## src/rtl/mul_div_unit.sv

```systemverilog
// Iterative RV32M multiply/divide unit: 32-step shift-add multiply and restoring
// divide on operand magnitudes, with sign fix-up in a final cycle (33-cycle latency).
module mul_div_unit #(
  parameter int WIDTH = 32,
  parameter int CNT_W = 6
) (
  input  logic             clk,
  input  logic             rst,
  input  logic             flush,
  input  logic             in_valid,
  output logic             in_ready,
  input  logic [2:0]       funct3,
  input  logic [WIDTH-1:0] A,
  input  logic [WIDTH-1:0] B,
  output logic             out_valid,
  input  logic             out_ready,
  output logic [WIDTH-1:0] Out,
  output logic [1:0]       o_dbg_state
);

  // Handshake: a transfer happens on any rising edge where valid and ready are
  // both 1; in_ready is high only in IDLE, out_valid only in DONE.
  localparam logic [1:0] IDLE = 2'd0;
  localparam logic [1:0] BUSY = 2'd1;
  localparam logic [1:0] FIX  = 2'd2;
  localparam logic [1:0] DONE = 2'd3;

  localparam logic [CNT_W-1:0] LAST_ITER = CNT_W'(WIDTH - 1);

  logic [1:0]         r_state;
  logic [2:0]         r_op;
  logic               r_a_neg;
  logic               r_b_neg;
  logic [WIDTH-1:0]   r_a_mag;
  logic [WIDTH-1:0]   r_b_mag;
  logic [2*WIDTH-1:0] r_acc;
  logic [CNT_W-1:0]   r_cnt;
  logic [WIDTH-1:0]   r_out;
  logic               r_out_valid;

  logic               w_sign_a;
  logic               w_sign_b;
  logic               w_a_neg;
  logic               w_b_neg;
  logic [WIDTH-1:0]   w_a_mag;
  logic [WIDTH-1:0]   w_b_mag;
  logic [WIDTH:0]     w_mul_sum;
  logic [WIDTH:0]     w_rem_sh;
  logic [WIDTH:0]     w_rem_sub;
  logic               w_ge;
  logic [WIDTH-1:0]   w_rem_next;
  logic [2*WIDTH-1:0] w_prod;
  logic [WIDTH-1:0]   w_quo;
  logic [WIDTH-1:0]   w_rem;
  logic [WIDTH-1:0]   w_result;

  // MULHU/DIVU/REMU are fully unsigned; MULHSU has an unsigned B.
  assign w_sign_a = !(funct3 == 3'b011 || funct3 == 3'b101 || funct3 == 3'b111);
  assign w_sign_b = w_sign_a && (funct3 != 3'b010);
  assign w_a_neg  = w_sign_a & A[WIDTH-1];
  assign w_b_neg  = w_sign_b & B[WIDTH-1];
  assign w_a_mag  = w_a_neg ? (WIDTH'(0) - A) : A;
  assign w_b_mag  = w_b_neg ? (WIDTH'(0) - B) : B;

  // Multiply: r_b_mag shifts right as the multiplier, r_acc collects the product.
  assign w_mul_sum = {1'b0, r_acc[2*WIDTH-1:WIDTH]} +
                     (r_b_mag[0] ? {1'b0, r_a_mag} : {(WIDTH+1){1'b0}});

  // Divide: r_a_mag shifts left as the dividend, r_acc holds {remainder, quotient}.
  assign w_rem_sh   = {r_acc[2*WIDTH-1:WIDTH], r_a_mag[WIDTH-1]};
  assign w_rem_sub  = w_rem_sh - {1'b0, r_b_mag};
  assign w_ge       = (w_rem_sh >= {1'b0, r_b_mag});
  assign w_rem_next = w_ge ? w_rem_sub[WIDTH-1:0] : w_rem_sh[WIDTH-1:0];

  always_comb begin
    w_prod   = (r_a_neg ^ r_b_neg) ? ((2*WIDTH)'(0) - r_acc) : r_acc;
    w_quo    = (r_a_neg ^ r_b_neg) ? (WIDTH'(0) - r_acc[WIDTH-1:0]) : r_acc[WIDTH-1:0];
    w_rem    = r_a_neg ? (WIDTH'(0) - r_acc[2*WIDTH-1:WIDTH]) : r_acc[2*WIDTH-1:WIDTH];
    w_result = '0;
    if (!r_op[2]) begin
      w_result = (r_op[1:0] == 2'b00) ? w_prod[WIDTH-1:0] : w_prod[2*WIDTH-1:WIDTH];
    end else if (!r_op[1]) begin
      // A zero divisor must not pick up the dividend's sign.
      w_result = (r_b_mag == '0) ? '1 : w_quo;
    end else begin
      // Zero divisor leaves |A| as remainder, so the sign fix-up restores A.
      // The 0x80000000 / -1 case falls out of the magnitude path unchanged.
      w_result = w_rem;
    end
  end

  always_ff @(posedge clk or negedge rst) begin
    if (!rst) begin
      r_state     <= IDLE;
      r_op        <= '0;
      r_a_neg     <= 1'b0;
      r_b_neg     <= 1'b0;
      r_a_mag     <= '0;
      r_b_mag     <= '0;
      r_acc       <= '0;
      r_cnt       <= '0;
      r_out       <= '0;
      r_out_valid <= 1'b0;
    end else if (flush) begin
      r_state     <= IDLE;
      r_out_valid <= 1'b0;
    end else begin
      case (r_state)
        IDLE: begin
          if (in_valid) begin
            r_state <= BUSY;
            r_op    <= funct3;
            r_a_neg <= w_a_neg;
            r_b_neg <= w_b_neg;
            r_a_mag <= w_a_mag;
            r_b_mag <= w_b_mag;
            r_acc   <= '0;
            r_cnt   <= '0;
          end
        end
        BUSY: begin
          r_cnt <= r_cnt + 1'b1;
          if (!r_op[2]) begin
            r_acc   <= {w_mul_sum, r_acc[WIDTH-1:1]};
            r_b_mag <= r_b_mag >> 1;
          end else begin
            r_acc   <= {w_rem_next, r_acc[WIDTH-2:0], w_ge};
            r_a_mag <= r_a_mag << 1;
          end
          if (r_cnt == LAST_ITER) begin
            r_state <= FIX;
          end
        end
        FIX: begin
          r_out       <= w_result;
          r_out_valid <= 1'b1;
          r_state     <= DONE;
        end
        DONE: begin
          if (out_ready) begin
            r_state     <= IDLE;
            r_out_valid <= 1'b0;
          end
        end
        default: r_state <= IDLE;
      endcase
    end
  end

  assign in_ready    = (r_state == IDLE);
  assign out_valid   = r_out_valid;
  assign Out         = r_out;
  assign o_dbg_state = r_state;

endmodule

```

## config.mk

```make
export PLATFORM = asap7
export DESIGN_NAME = mul_div_unit
export DESIGN_NICKNAME = d
export VERILOG_FILES = /design/src/rtl/mul_div_unit.sv
export SDC_FILE = /design/constraint.sdc
export NUM_CORES = 1
export LEC_CHECK = 0
export BUFFER_PORTS_ARGS = -buffer_cell BUFx2_ASAP7_75t_R
export CAP_MARGIN = 30
export CORE_MARGIN = 2
export CORE_UTILIZATION = 44
export CORNER = BC
export DETAILED_ROUTE_END_ITERATION = 10
export HOLD_SLACK_MARGIN = 12.0
export REMOVE_ABC_BUFFERS = 1
export SLEW_MARGIN = 5
export SYNTH_ARGS = -nofsm -noshare
export SYNTH_HDL_FRONTEND = slang
export SYNTH_SLANG_ARGS = --single-unit
```

## constraint.sdc

```tcl
# times in ps, capacitances in fF
create_clock -name clk -period 456 [get_ports clk]
set_input_delay 45.6 -clock clk [delete_from_list [all_inputs] [get_ports clk]]
set_output_delay 45.6 -clock clk [all_outputs]
set_load 1 [all_outputs]
```

* Word-level counts from Yosys, hierarchy flattened *
Index checks and enable logic that the tools add are counted.

storage, ports and cells
  word-level logic and storage cells = 83
  input port bits = 72
  bits in registers = 174

operators by class
  reduce and logical (&&, ||, !) cells = 16
  equality and inequality tests = 14
  magnitude comparators = 1
  bitwise operators = 4
  mux-type cells = 30
  $add $sub $neg = 8

operator list
  kind                                                                   number
  32-bit 2-to-1 mux                                                      14
  64-bit 2-to-1 mux                                                      3
  32-bit case mux with 2 select lines                                    2
  64-bit case mux with 2 select lines                                    1
  1-bit by 32-bit subtractor with 32-bit output, first input constant    4
  1-bit by 64-bit subtractor with 64-bit output, first input constant    1
  32-bit by 32-bit adder with 33-bit output                              1
  33-bit by 32-bit greater-or-equal comparator with 1-bit output         1
  32-bit logical NOT                                                     1
  32-bit subtractor                                                      1
  6-bit case mux with 2 select lines                                     1
  3-bit inequality test, second input constant                           3
  3-bit AND reduction                                                    3
  2-bit 2-to-1 mux                                                       4
  2-bit case mux with 4 select lines                                     1
  4-bit AND reduction                                                    2
  6-bit by 1-bit adder with 6-bit output, second input constant          1
  3-bit equality test, second input constant                             2
  6-bit by 5-bit equality test with 1-bit output, second input constant  1
  6-bit 2-to-1 mux                                                       1
  2-bit inequality test, second input constant                           3
  2-bit equality test, second input constant                             2
  2-bit logical NOT                                                      2
  2-bit AND reduction                                                    2
  other kinds (13)                                                       16

* Longest topological paths before layout *
Gate-level depths: netlist (run 1).

  depth in word-level cells = 9
  depth in mapped cells = 18
  gate-level depth less buffers = 13

* Worst setup path after synthesis (run 1) *
No wires, ideal clock.

  kind = flip-flop to flip-flop
  from = register r_b_mag[0]
  to = register r_acc[61]
  setup slack = -31.1 ps
  clock period less this slack = 487.1 ps
  stages on the path, launching flop included = 19
  arrival = 472.2 ps
  data required time = 441.1 ps
  path buffers = 6
  cells stage by stage = DFFASRHQNx1 BUFx2 BUFx2 BUFx2 BUFx2 BUFx2 BUFx2 OR3x1 FAx1 OA21x2 AO221x1 AO221x1 AO22x1 AO21x1 AND4x1 AOI21x1 OA31x2 XOR2x2 AO221x1

on the way
  longest elaborated chain between the ends = 4
  elaborated cells between the ends (all ways) = 7

ends and longest elaborated chain
  item                                                                            RTL line  text
  from (decl)                                                                     35        logic [WIDTH-1:0] r_b_mag;
  from (signal assigned)                                                          116       r_b_mag <= w_b_mag;
  from (signal assigned)                                                          125       r_b_mag <= r_b_mag >> 1;
  32-bit 2-to-1 mux, or another cell as far along                                 67        (r_b_mag[0] ? {1'b0, r_a_mag} : {(WIDTH+1){1'b0}});
  32-bit by 32-bit adder with 33-bit output or 32-bit 2-to-1 mux (tied branches)  66, 73
  64-bit 2-to-1 mux *                                                             123       if (!r_op[2]) begin
  64-bit case mux with 2 select lines *                                           108       case (r_state)
  to (signal assigned)                                                            124       r_acc <= {w_mul_sum, r_acc[WIDTH-1:1]};
  to (signal assigned)                                                            127       r_acc <= {w_rem_next, r_acc[WIDTH-2:0], w_ge};
  to (decl)                                                                       36        logic [2*WIDTH-1:0] r_acc;

Mark *: on every way between the ends. The rest lies on a longest branch, timed or not.
A chain may end at the register's enable or synchronous reset.

* Worst setup path after layout (run 1) *
  from = register r_b_mag[0]
  to = register r_acc[36]

Same word-level chain as after synthesis.

==> results of run 1 <==
## cell type report
class	count	area (µm²)
Clock buffer	18	5.54
Clock inverter	14	2.54
Fill cell	3305	321
Inverter	150	6.58
Multi-Input combinational cell	1697	189
Sequential cell	174	66.0
Tap cell	184	5.37
Tie cell	174	7.61
Timing Repair Buffer	213	16.6
## power breakdown
part           switching [mW]  internal [mW]  total [mW]  leakage, nW
sequential              0.287          0.618       0.905         19.5
clock                   0.299          0.381       0.680         6.78
combinational            1.48           1.84        3.32          167
total                    2.06           2.84        4.90          193
## worst paths after layout
path / to / cells past startpoint
setup / recovery: r_acc[36]$_DFFE_PN0P_ / 12
hold / removal: r_b_mag[9]$_DFFE_PN0P_ / 4
setup reg to reg: r_acc[36]$_DFFE_PN0P_ / 12
hold reg to reg: Out[9]$_DFFE_PN0P_ / 1
max in group asynchronous: r_a_mag[22]$_DFFE_PN0P_ / 4
min in group asynchronous: r_acc[13]$_DFFE_PN0P_ / 3
## cells in the mapped netlist, types with 17 or more instances
master       count
OR3x1           94
OR2x2           60
AO32x1          48
BUFx2          186
NAND2x1        111
INVx1          150
AND5x1          18
AND2x2         133
OA21x2         105
NOR2x1          89
XNOR2x2        255
AO221x1         28
OR4x1           17
AND4x1          48
MAJx2           42
OAI21x1         33
OA211x2        132
AND3x1          94
AO21x1         223
XOR2x2          27
AOI21x1         68
DFFASRHQNx1    174
## worst max-delay path: cells and delay by family, from the launching register on
family                 cells  cell delay (ps)
buffers and inverters      2               71
AND/OR/NAND/NOR            2               53
flip-flops                 1               72
XOR/XNOR                   1               20
AO/OA/AOI/OAI              7              156
## sequential cells by signal, summed over array words and instances (netlist names)
name         cells
r_acc           64
Out             32
r_a_mag         32
r_b_mag         32
r_cnt            6
r_op             3
o_dbg_state      2
out_valid        1
r_a_neg          1
r_b_neg          1
## metrics by stage
| stage | setup WS, ps | util [%] | hold slack [ps] |
|---|---|---|---|
| 6_report | 45.6 | 48.3 | 14.1 |
| 4_1_cts | 52.6 | 48.0 | 12.0 |
| 3_3_place_gp | 52.1 | 46.2 | 39.1 |
| 5_1_grt | 37.2 | 48.3 | 12.3 |
| 2_1_floorplan | -197 | - | 28.7 |
| 3_5_place_dp | 51.4 | 46.2 | 39.5 |
## per-layer routing
layer | part of all wire, % | GRT usage (%)
M2 | 39 | 24.8
M3 | 49 | 20.9
M4 | 10 | 2.65
M5 | 2.0 | 1.74
M6 | 0 | 0
M7 | 0 | 0
## cells by family after synthesis
group / count (synthesis) / share of synthesized area, %
flip-flops: 174 / 24.0
AO/OA/AOI/OAI: 690 / 27.6
buffers and inverters: 337 / 7.35
other: 1 / 0.0159
XOR/XNOR: 283 / 16.5
adder cells (fa/ha/maj): 44 / 2.15
AND/OR/NAND/NOR: 680 / 22.4
## timing repair
| action | in CTS | in global routing |
|---|---|---|
| endpoints found under the setup margin | 0 | 0 |
| endpoints found under the hold margin | 56 | 18 |
| hold buffers | 41 | 19 |
==> results.yml, run 1 <==
grt:
  grt-ovfl-total: 0
  grt_max_degree: 95
  grt_pass1_vias: 19400
  grt.total_usage_pct: 10.3
  grt_pass1_wl_mm: 10.9
routing:
  ant_nets: 0
  vias: 22100
  vias_per_cell: 8.42
  avgRoutedWirePerCell_um: 2.82
  drcViolationCount: 0
  m4_length_um: 750
  drt-pass1-iter-count: 4
  drtIter0Drc: 649
  wl_m3_mm: 3.62
  routedLengthm2_mm: 2.87
  drt-total-wl_mm: 7.39
setup_path:
  required_ps: 507
  crit_path_end_kind: "flop"
  arrival_ps: 461
  worstSetupPathType: "flop to flop"
  reg2reg_from: "r_b_mag[0]$_DFFE_PN0P_"
  crit_path_start_kind: "flop"
  worstSetupStartpoint: "r_b_mag[0]$_DFFE_PN0P_"
  slowest_delay_ps: 72
  rrSetupSlack_ps: 46
  critPathMaxFanout: 27
  cp_slowest_cell: "DFFASRHQNx1"
  crit_chain: "INVx1 > OA211x2 > AO211x2 > OAI21x1 > AO221x1 > OA211x2 > OR3x1 > BUFx3 > AND2x2 > XNOR2x2 > OA211x2 > AO21x1"
  cp_common_cell: "OA211x2"
sta:
  relSlewSlack_pct: 29.8
  fin_crit_ps: 410
  finalSetupViolations: 0
  finalCritPeriodShare_pct: 90.0
  finalClockSkew_ps: 11.9
  rsz0062_at_grt: "no"
  hold_viol_final: 0
  setup-tns-final_ps: 0
  worstMarginPinSlew_ps: 225
  fmax_mhz: 2440
  slew_violations: 0
pwr:
  total_power_mw: 4.90
  powerDensity_nw_per_um2: 16400
  ir_drop_mv: 5.24
  p_leak_nw: 193
synth:
  avgSynthCellArea_um2: 0.125
  ys_async_sr_fraction_pct: 100
  synthesis.area_um2: 275
  yosysWarnings: 1
  synth_top_area_cell: "DFFASRHQNx1"
  synth_seq_cells: 174
  synthFlopType: "DFFASRHQNx1"
  synthDistinctLibCells: 41
  synth_top_area_share_pct: 24.0
  ys_top_cells_by_area: "DFFASRHQNx1 24%, XNOR2x2 15%, AO21x1 7.1%, OA211x2 5.6%, BUFx2 4.9%"
  syn_inst: 2209
  ys_seq_area_share_pct: 24.0
clocking:
  postCtsSetupRepairBufs: 0
  cts_root_buffer: "BUFx8"
  cts_tree: "done"
  htreeDepth: 4
  numCtsBuffers: 17
  clock_latency_ps: 71
  path_clk_slew_ps: 14
  cts_sinks: 174
  cts_resized: 0
  clockBufferDepth: 2
final_layout:
  finalNetCount: 2501
  antenna_cells: 0
  most-common-layout-cells: "255 x XNOR2x2, 223 x AO21x1, 174 x DFFASRHQNx1, 174 x TIEHIx1, 166 x BUFx2"
  drive_above_1_share_pct: 42.4
  layoutNonFillerInstCount: 2624
  final_common_cell: "XNOR2x2"
  syn_to_final_growth_pct: 8.71
  final_cell_area_um2: 299
placed_design:
  place.gp.congestion: 0.628
  placed_cell_area_um2: 287
  io_buffers: 107
  dp.cells: 2532
  place_hpwl_mm: 5.52
floorplan:
  die_area_um2: 841
  initial_utilization_pct: 44.4
  die_x_um: 29.0
  core-area_um2: 620
  core.rowCount: 92
  num_io_pins: 108
  die_y_um: 29.0
hold_path:
  holdCritStartpoint: "B[9]"
  hp-class: "input pin to flop"
flow_run:
  cap_violations: 0
status:
  status: "finished, final reports clean"
Power figures use the tool's default switching activity.
==> inputs of run 2 (changes only) <==
CELL_PAD_IN_SITES_DETAIL_PLACEMENT = 1   (was default)
CELL_PAD_IN_SITES_GLOBAL_PLACEMENT = 2   (was default)
CORE_UTILIZATION = 38   (was 44)
PLACE_DENSITY_LB_ADDON = 0.1   (was default)
==> run 2 against run 1 <==
Clock skew rose by 0.059 ps. Cell count rose by 2.7%. Utilization decreased by 6.3 points. Non-clock buffer count is 7 higher. Critical path type unchanged. Critical endpoint unchanged. Largest cell class unchanged. Largest power group unchanged.
==> results.yml, run 2 (synthesized netlist as in run 1, its figures left out) <==
status:
  status: "finished, final reports clean"
pwr:
  powerDensity_nw_per_um2: 16500
  total_power_mw: 4.96
  p_leak_nw: 194
  ir_drop_mv: 6.38
routing:
  vias: 22100
  drt-pass1-iter-count: 4
  drcViolationCount: 0
  drt-total-wl_mm: 8.27
  vias_per_cell: 8.21
  ant_nets: 0
  drtIter0Drc: 490
  wl_m3_mm: 4.09
  m4_length_um: 565
  avgRoutedWirePerCell_um: 3.07
  routedLengthm2_mm: 3.50
sta:
  worstMarginPinSlew_ps: 227
  finalSetupViolations: 0
  finalClockSkew_ps: 12.0
  hold_viol_final: 0
  fmax_mhz: 2490
  rsz0062_at_grt: "no"
  fin_crit_ps: 402
  whs_ps: 16.3
  finalCritPeriodShare_pct: 88.2
  post-route-worst-setup-slack_ps: 53.9
  slew_violations: 0
  relSlewSlack_pct: 29.0
setup_path:
  crit_path_end_kind: "flop"
  critPathMaxFanout: 31
  arrival_ps: 458
  required_ps: 512
  worstSetupPathType: "flop to flop"
  crit_path_start_kind: "flop"
clocking:
  clock_latency_ps: 70
  numCtsBuffers: 17
  path_clk_slew_ps: 14
  cts_tree: "done"
  cts_root_buffer: "BUFx8"
  clockBufferDepth: 2
  htreeDepth: 4
  cts_resized: 0
  cts_sinks: 174
floorplan:
  die_area_um2: 955
  initial_utilization_pct: 38.3
  core.rowCount: 99
  die_y_um: 30.9
  core-area_um2: 717
  num_io_pins: 108
  die_x_um: 30.9
placed_design:
  dp_slack_ps: 46.9
  place.gp.congestion: 0.592
  place_hpwl_mm: 6.30
  io_buffers: 107
grt:
  grt_pass1_vias: 20000
  grt_pass1_wl_mm: 12.2
  grt_max_degree: 95
  grt.total_usage_pct: 10.1
  grt-ovfl-total: 0
final_layout:
  most-common-layout-cells: "255 x XNOR2x2, 223 x AO21x1, 174 x DFFASRHQNx1, 174 x TIEHIx1, 161 x BUFx2"
  drive_above_1_share_pct: 42.6
  antenna_cells: 0
  regArea_um2: 66.0
  finalNetCount: 2508
  multi_input_area_um2: 189
  regMostFlops: "r_acc"
  syn_to_final_growth_pct: 9.47
  largest_reg_flops: 64
  final_common_cell: "XNOR2x2"
  fillers: 4632
flow_run:
  cap_violations: 0
hold_path:
  hp-class: "input pin to flop"
## run 2: cell count changes in the layout (fill, tap and decap cells not counted), moves of 2 or more
| cell | previous run | this run |
|---|---|---|
| INVx4 | 1 | 3 |
| BUFx3 | 40 | 52 |
| BUFx8 | 1 | 3 |
| BUFx2 | 166 | 161 |
| CKINVDCx6p67 | 4 | 2 |
## run 2: critical path, cell delays in order (launching register included)
cell,delay (ps)
DFFASRHQNx1,66
INVx1,32
OA211x2,39
AO21x1,18
AO21x1,19
AO221x1,30
OA211x2,27
OR3x1,23
BUFx3,27
AND2x2,33
XNOR2x2,20
OA211x2,18
AO21x1,12
## run 2: worst paths after layout
path                                      endpoint  cells after the start  slack [ps]                   from
max                          r_acc[36]$_DFFE_PN0P_                     12          54  r_acc[38]$_DFFE_PN0P_
min                        r_b_mag[25]$_DFFE_PN0P_                      4          16                  B[25]
max reg2reg                  r_acc[36]$_DFFE_PN0P_                     12          54  r_acc[38]$_DFFE_PN0P_
min reg2reg                    Out[14]$_DFFE_PN0P_                      1          40    Out[14]$_DFFE_PN0P_
max in group asynchronous    r_acc[56]$_DFFE_PN0P_                      4         319                    rst
min in group asynchronous   r_a_mag[3]$_DFFE_PN0P_                      3          18                    rst
## run 2: timing repair
| action | in CTS | in global routing |
|---|---|---|
| setup buffers | 0 | 0 |
| hold endpoints to repair | 44 | 19 |
| hold buffers | 40 | 15 |
## run 2: layout make-up
class	instances	share of cell area, %
multi-input combinational	1697	62.7
sequential	174	21.9
timing repair buffer	220	5.77
tie	174	2.53
tap	248	2.40
inverter	150	2.18
clock buffer	20	1.96
clock inverter	12	0.537
## run 2: routing by layer
layer  up-vias  share of wire [%]  global-route usage [%]
M1        8057                  -                       -
M2       13000                 42                    24.7
M3        1028                 49                    20.5
M4          79                6.8                    2.17
M5           0                1.3                    1.49
M6           0                  0                       0
M7           -                  0                       0
## run 2: report_power, final
group	leakage (nW)	internal, mW	switching [mW]
clock	6.84	0.392	0.291
combinational	167	1.86	1.53
sequential	19.5	0.618	0.271
## run 2: through the flow
stage / instances / utilization, % / setup TNS [ps] / area (µm²)
floorplan: 2195 / - / -18016 / 269
global placement: 2607 / 40.3 / 0 / 289
detailed placement: 2607 / 40.3 / 0 / 289
CTS: 2679 / 41.8 / 0 / 300
global route: 2695 / 42.0 / 0 / 301
finish: 2695 / 42.0 / 0 / 301
==> inputs of run 3 (changes only) <==
CAP_MARGIN = 20   (was 30)
PLACE_DENSITY_LB_ADDON = 0.25   (was 0.1)
==> run 3 against run 2 <==
Clock skew is 4.2 ps lower. Clock power is 0.6% higher. Largest cell class unchanged. Sequential power increased by 2%. Count of clock-buffer cells in the layout unchanged. Power down 0.18%.
==> results.yml, run 3 (synthesized netlist as in run 1, its figures left out) <==
status:
  status: "finished, final reports clean"
setup_path:
  arrival_ps: 465
  critPathMaxFanout: 42
  reg2reg_depth: 12
  r2r_end: "r_acc[36]$_DFFE_PN0P_"
  crit_path_end_kind: "flop"
  crit_path_start_kind: "flop"
  reg2reg_from: "r_b_mag[0]$_DFFE_PN0P_"
  required_ps: 505
  rrSetupSlack_ps: 39
  worstSetupPathType: "flop to flop"
sta:
  setup-tns-final_ps: 0
  fmax_mhz: 2400
  finalSetupViolations: 0
  post-route-worst-setup-slack_ps: 39.2
  hold_viol_final: 0
  relSlewSlack_pct: 27.8
  finalCritPeriodShare_pct: 91.4
  worstMarginPinSlew_ps: 231
  rsz0062_at_grt: "no"
  fin_crit_ps: 417
  finalClockSkew_ps: 7.77
  slew_violations: 0
  whs_ps: 16.9
hold_path:
  holdCritStartpoint: "B[14]"
  hold_depth: 4
  min_to: "r_b_mag[14]$_DFFE_PN0P_"
  hp-class: "input pin to flop"
grt:
  grt-ovfl-total: 0
  grt_pass1_vias: 20300
  grt.total_usage_pct: 9.99
  grt_max_degree: 95
  grt_pass1_wl_mm: 12.1
final_layout:
  final_cell_area_um2: 299
  post-route-util_pct: 41.7
  final_common_cell: "XNOR2x2"
  most-common-layout-cells: "255 x XNOR2x2, 223 x AO21x1, 174 x DFFASRHQNx1, 174 x TIEHIx1, 152 x BUFx2"
  largest_reg_flops: 64
  layoutNonFillerInstCount: 2674
  regMostFlops: "r_acc"
  finalNetCount: 2487
  syn_to_final_growth_pct: 8.83
  drive_above_1_share_pct: 42.1
  antenna_cells: 0
placed_design:
  place.gp.congestion: 0.617
  place_hpwl_mm: 6.10
  placed_cell_area_um2: 288
  dp.cells: 2596
  io_buffers: 107
  dp_slack_ps: 47.4
clocking:
  cts_tree: "done"
  clockBufferDepth: 2
  cts_root_buffer: "BUFx8"
  clock_latency_ps: 66
  path_clk_slew_ps: 12
  htreeDepth: 4
  cts_sinks: 174
  numCtsBuffers: 17
floorplan:
  core-area_um2: 717
  die_x_um: 30.9
  initial_utilization_pct: 38.3
  die_y_um: 30.9
  num_io_pins: 108
  core.rowCount: 99
  die_area_um2: 955
flow_run:
  cap_violations: 0
routing:
  vias_per_cell: 8.29
  top_layer: "M6"
  avgRoutedWirePerCell_um: 3.05
  vias: 22200
  m4_length_um: 601
  drt-total-wl_mm: 8.15
  routedLengthm2_mm: 3.36
  drtIter0Drc: 476
  drt-pass1-iter-count: 4
  wl_m3_mm: 4.05
  ant_nets: 0
  drcViolationCount: 0
pwr:
  powerDensity_nw_per_um2: 16500
  p_leak_nw: 192
  ir_drop_mv: 5.36
  total_power_mw: 4.95
-- run 3: cell count changes in the layout (fill, tap and decap cells not counted), sizes merged --
cell	previous run	this run
CKINVDC	2	3
BUF	240	219
INV	160	159
-- run 3: critical path: stages (launching register included) --
cell	delay (ps)
DFFASRHQNx1	75
INVx1	48
OA211x2	29
AO211x2	25
OAI21x1	15
AO221x1	32
OA211x2	27
OR3x1	23
BUFx6f	25
AND2x2	29
XNOR2x2	20
OA211x2	19
AO21x1	12
-- run 3: routing by layer --
metal  global-route usage [%]  vias to the layer above
M4                       2.01                      100
M2                       24.0                    12900
M1                          -                     8015
M7                          0                        -
M5                       1.66                        2
M3                       20.7                     1117
M6                          0                        0
-- run 3: final cells by class --
class | instances | area, µm²
inverters | 150 | 6.58
fillers | 4577 | 418
clock inverters | 12 | 1.79
flip-flops and latches | 174 | 66.0
tie cells | 174 | 7.61
well taps | 248 | 7.23
repair buffers | 199 | 15.4
multi-input cells | 1697 | 189
clock buffers | 20 | 5.95
-- run 3: timing repair --
item	CTS	global route
hold buffers	46	0
setup buffers	0	0
gates resized for setup	0	0
hold endpoints to repair	61	0
-- run 3: report_power, final --
part	leakage [nW]	switching, mW	internal, mW	total [mW]
clock	6.90	0.292	0.395	0.687
sequential	19.5	0.286	0.618	0.904
combinational	166	1.52	1.84	3.36
-- run 3: how the worst max path moves through the flow --
| stage | start | endpoint | slack (ps) |
|---|---|---|---|
| 6_report | r_b_mag[0]$_DFFE_PN0P_ | r_acc[36]$_DFFE_PN0P_ | 39 |
| 5_1_grt | r_b_mag[0]$_DFFE_PN0P_ | r_acc[36]$_DFFE_PN0P_ | 31 |
| 4_1_cts | r_b_mag[0]$_DFFE_PN0P_ | r_acc[62]$_DFFE_PN0P_ | 46 |
| 3_5_place_dp | A[3] | r_a_mag[31]$_DFFE_PN0P_ | 47 |
| 3_3_place_gp | A[3] | r_a_mag[31]$_DFFE_PN0P_ | 49 |
| 2_1_floorplan | r_b_mag[0]$_DFFE_PN0P_ | r_acc[62]$_DFFE_PN0P_ | -197 |
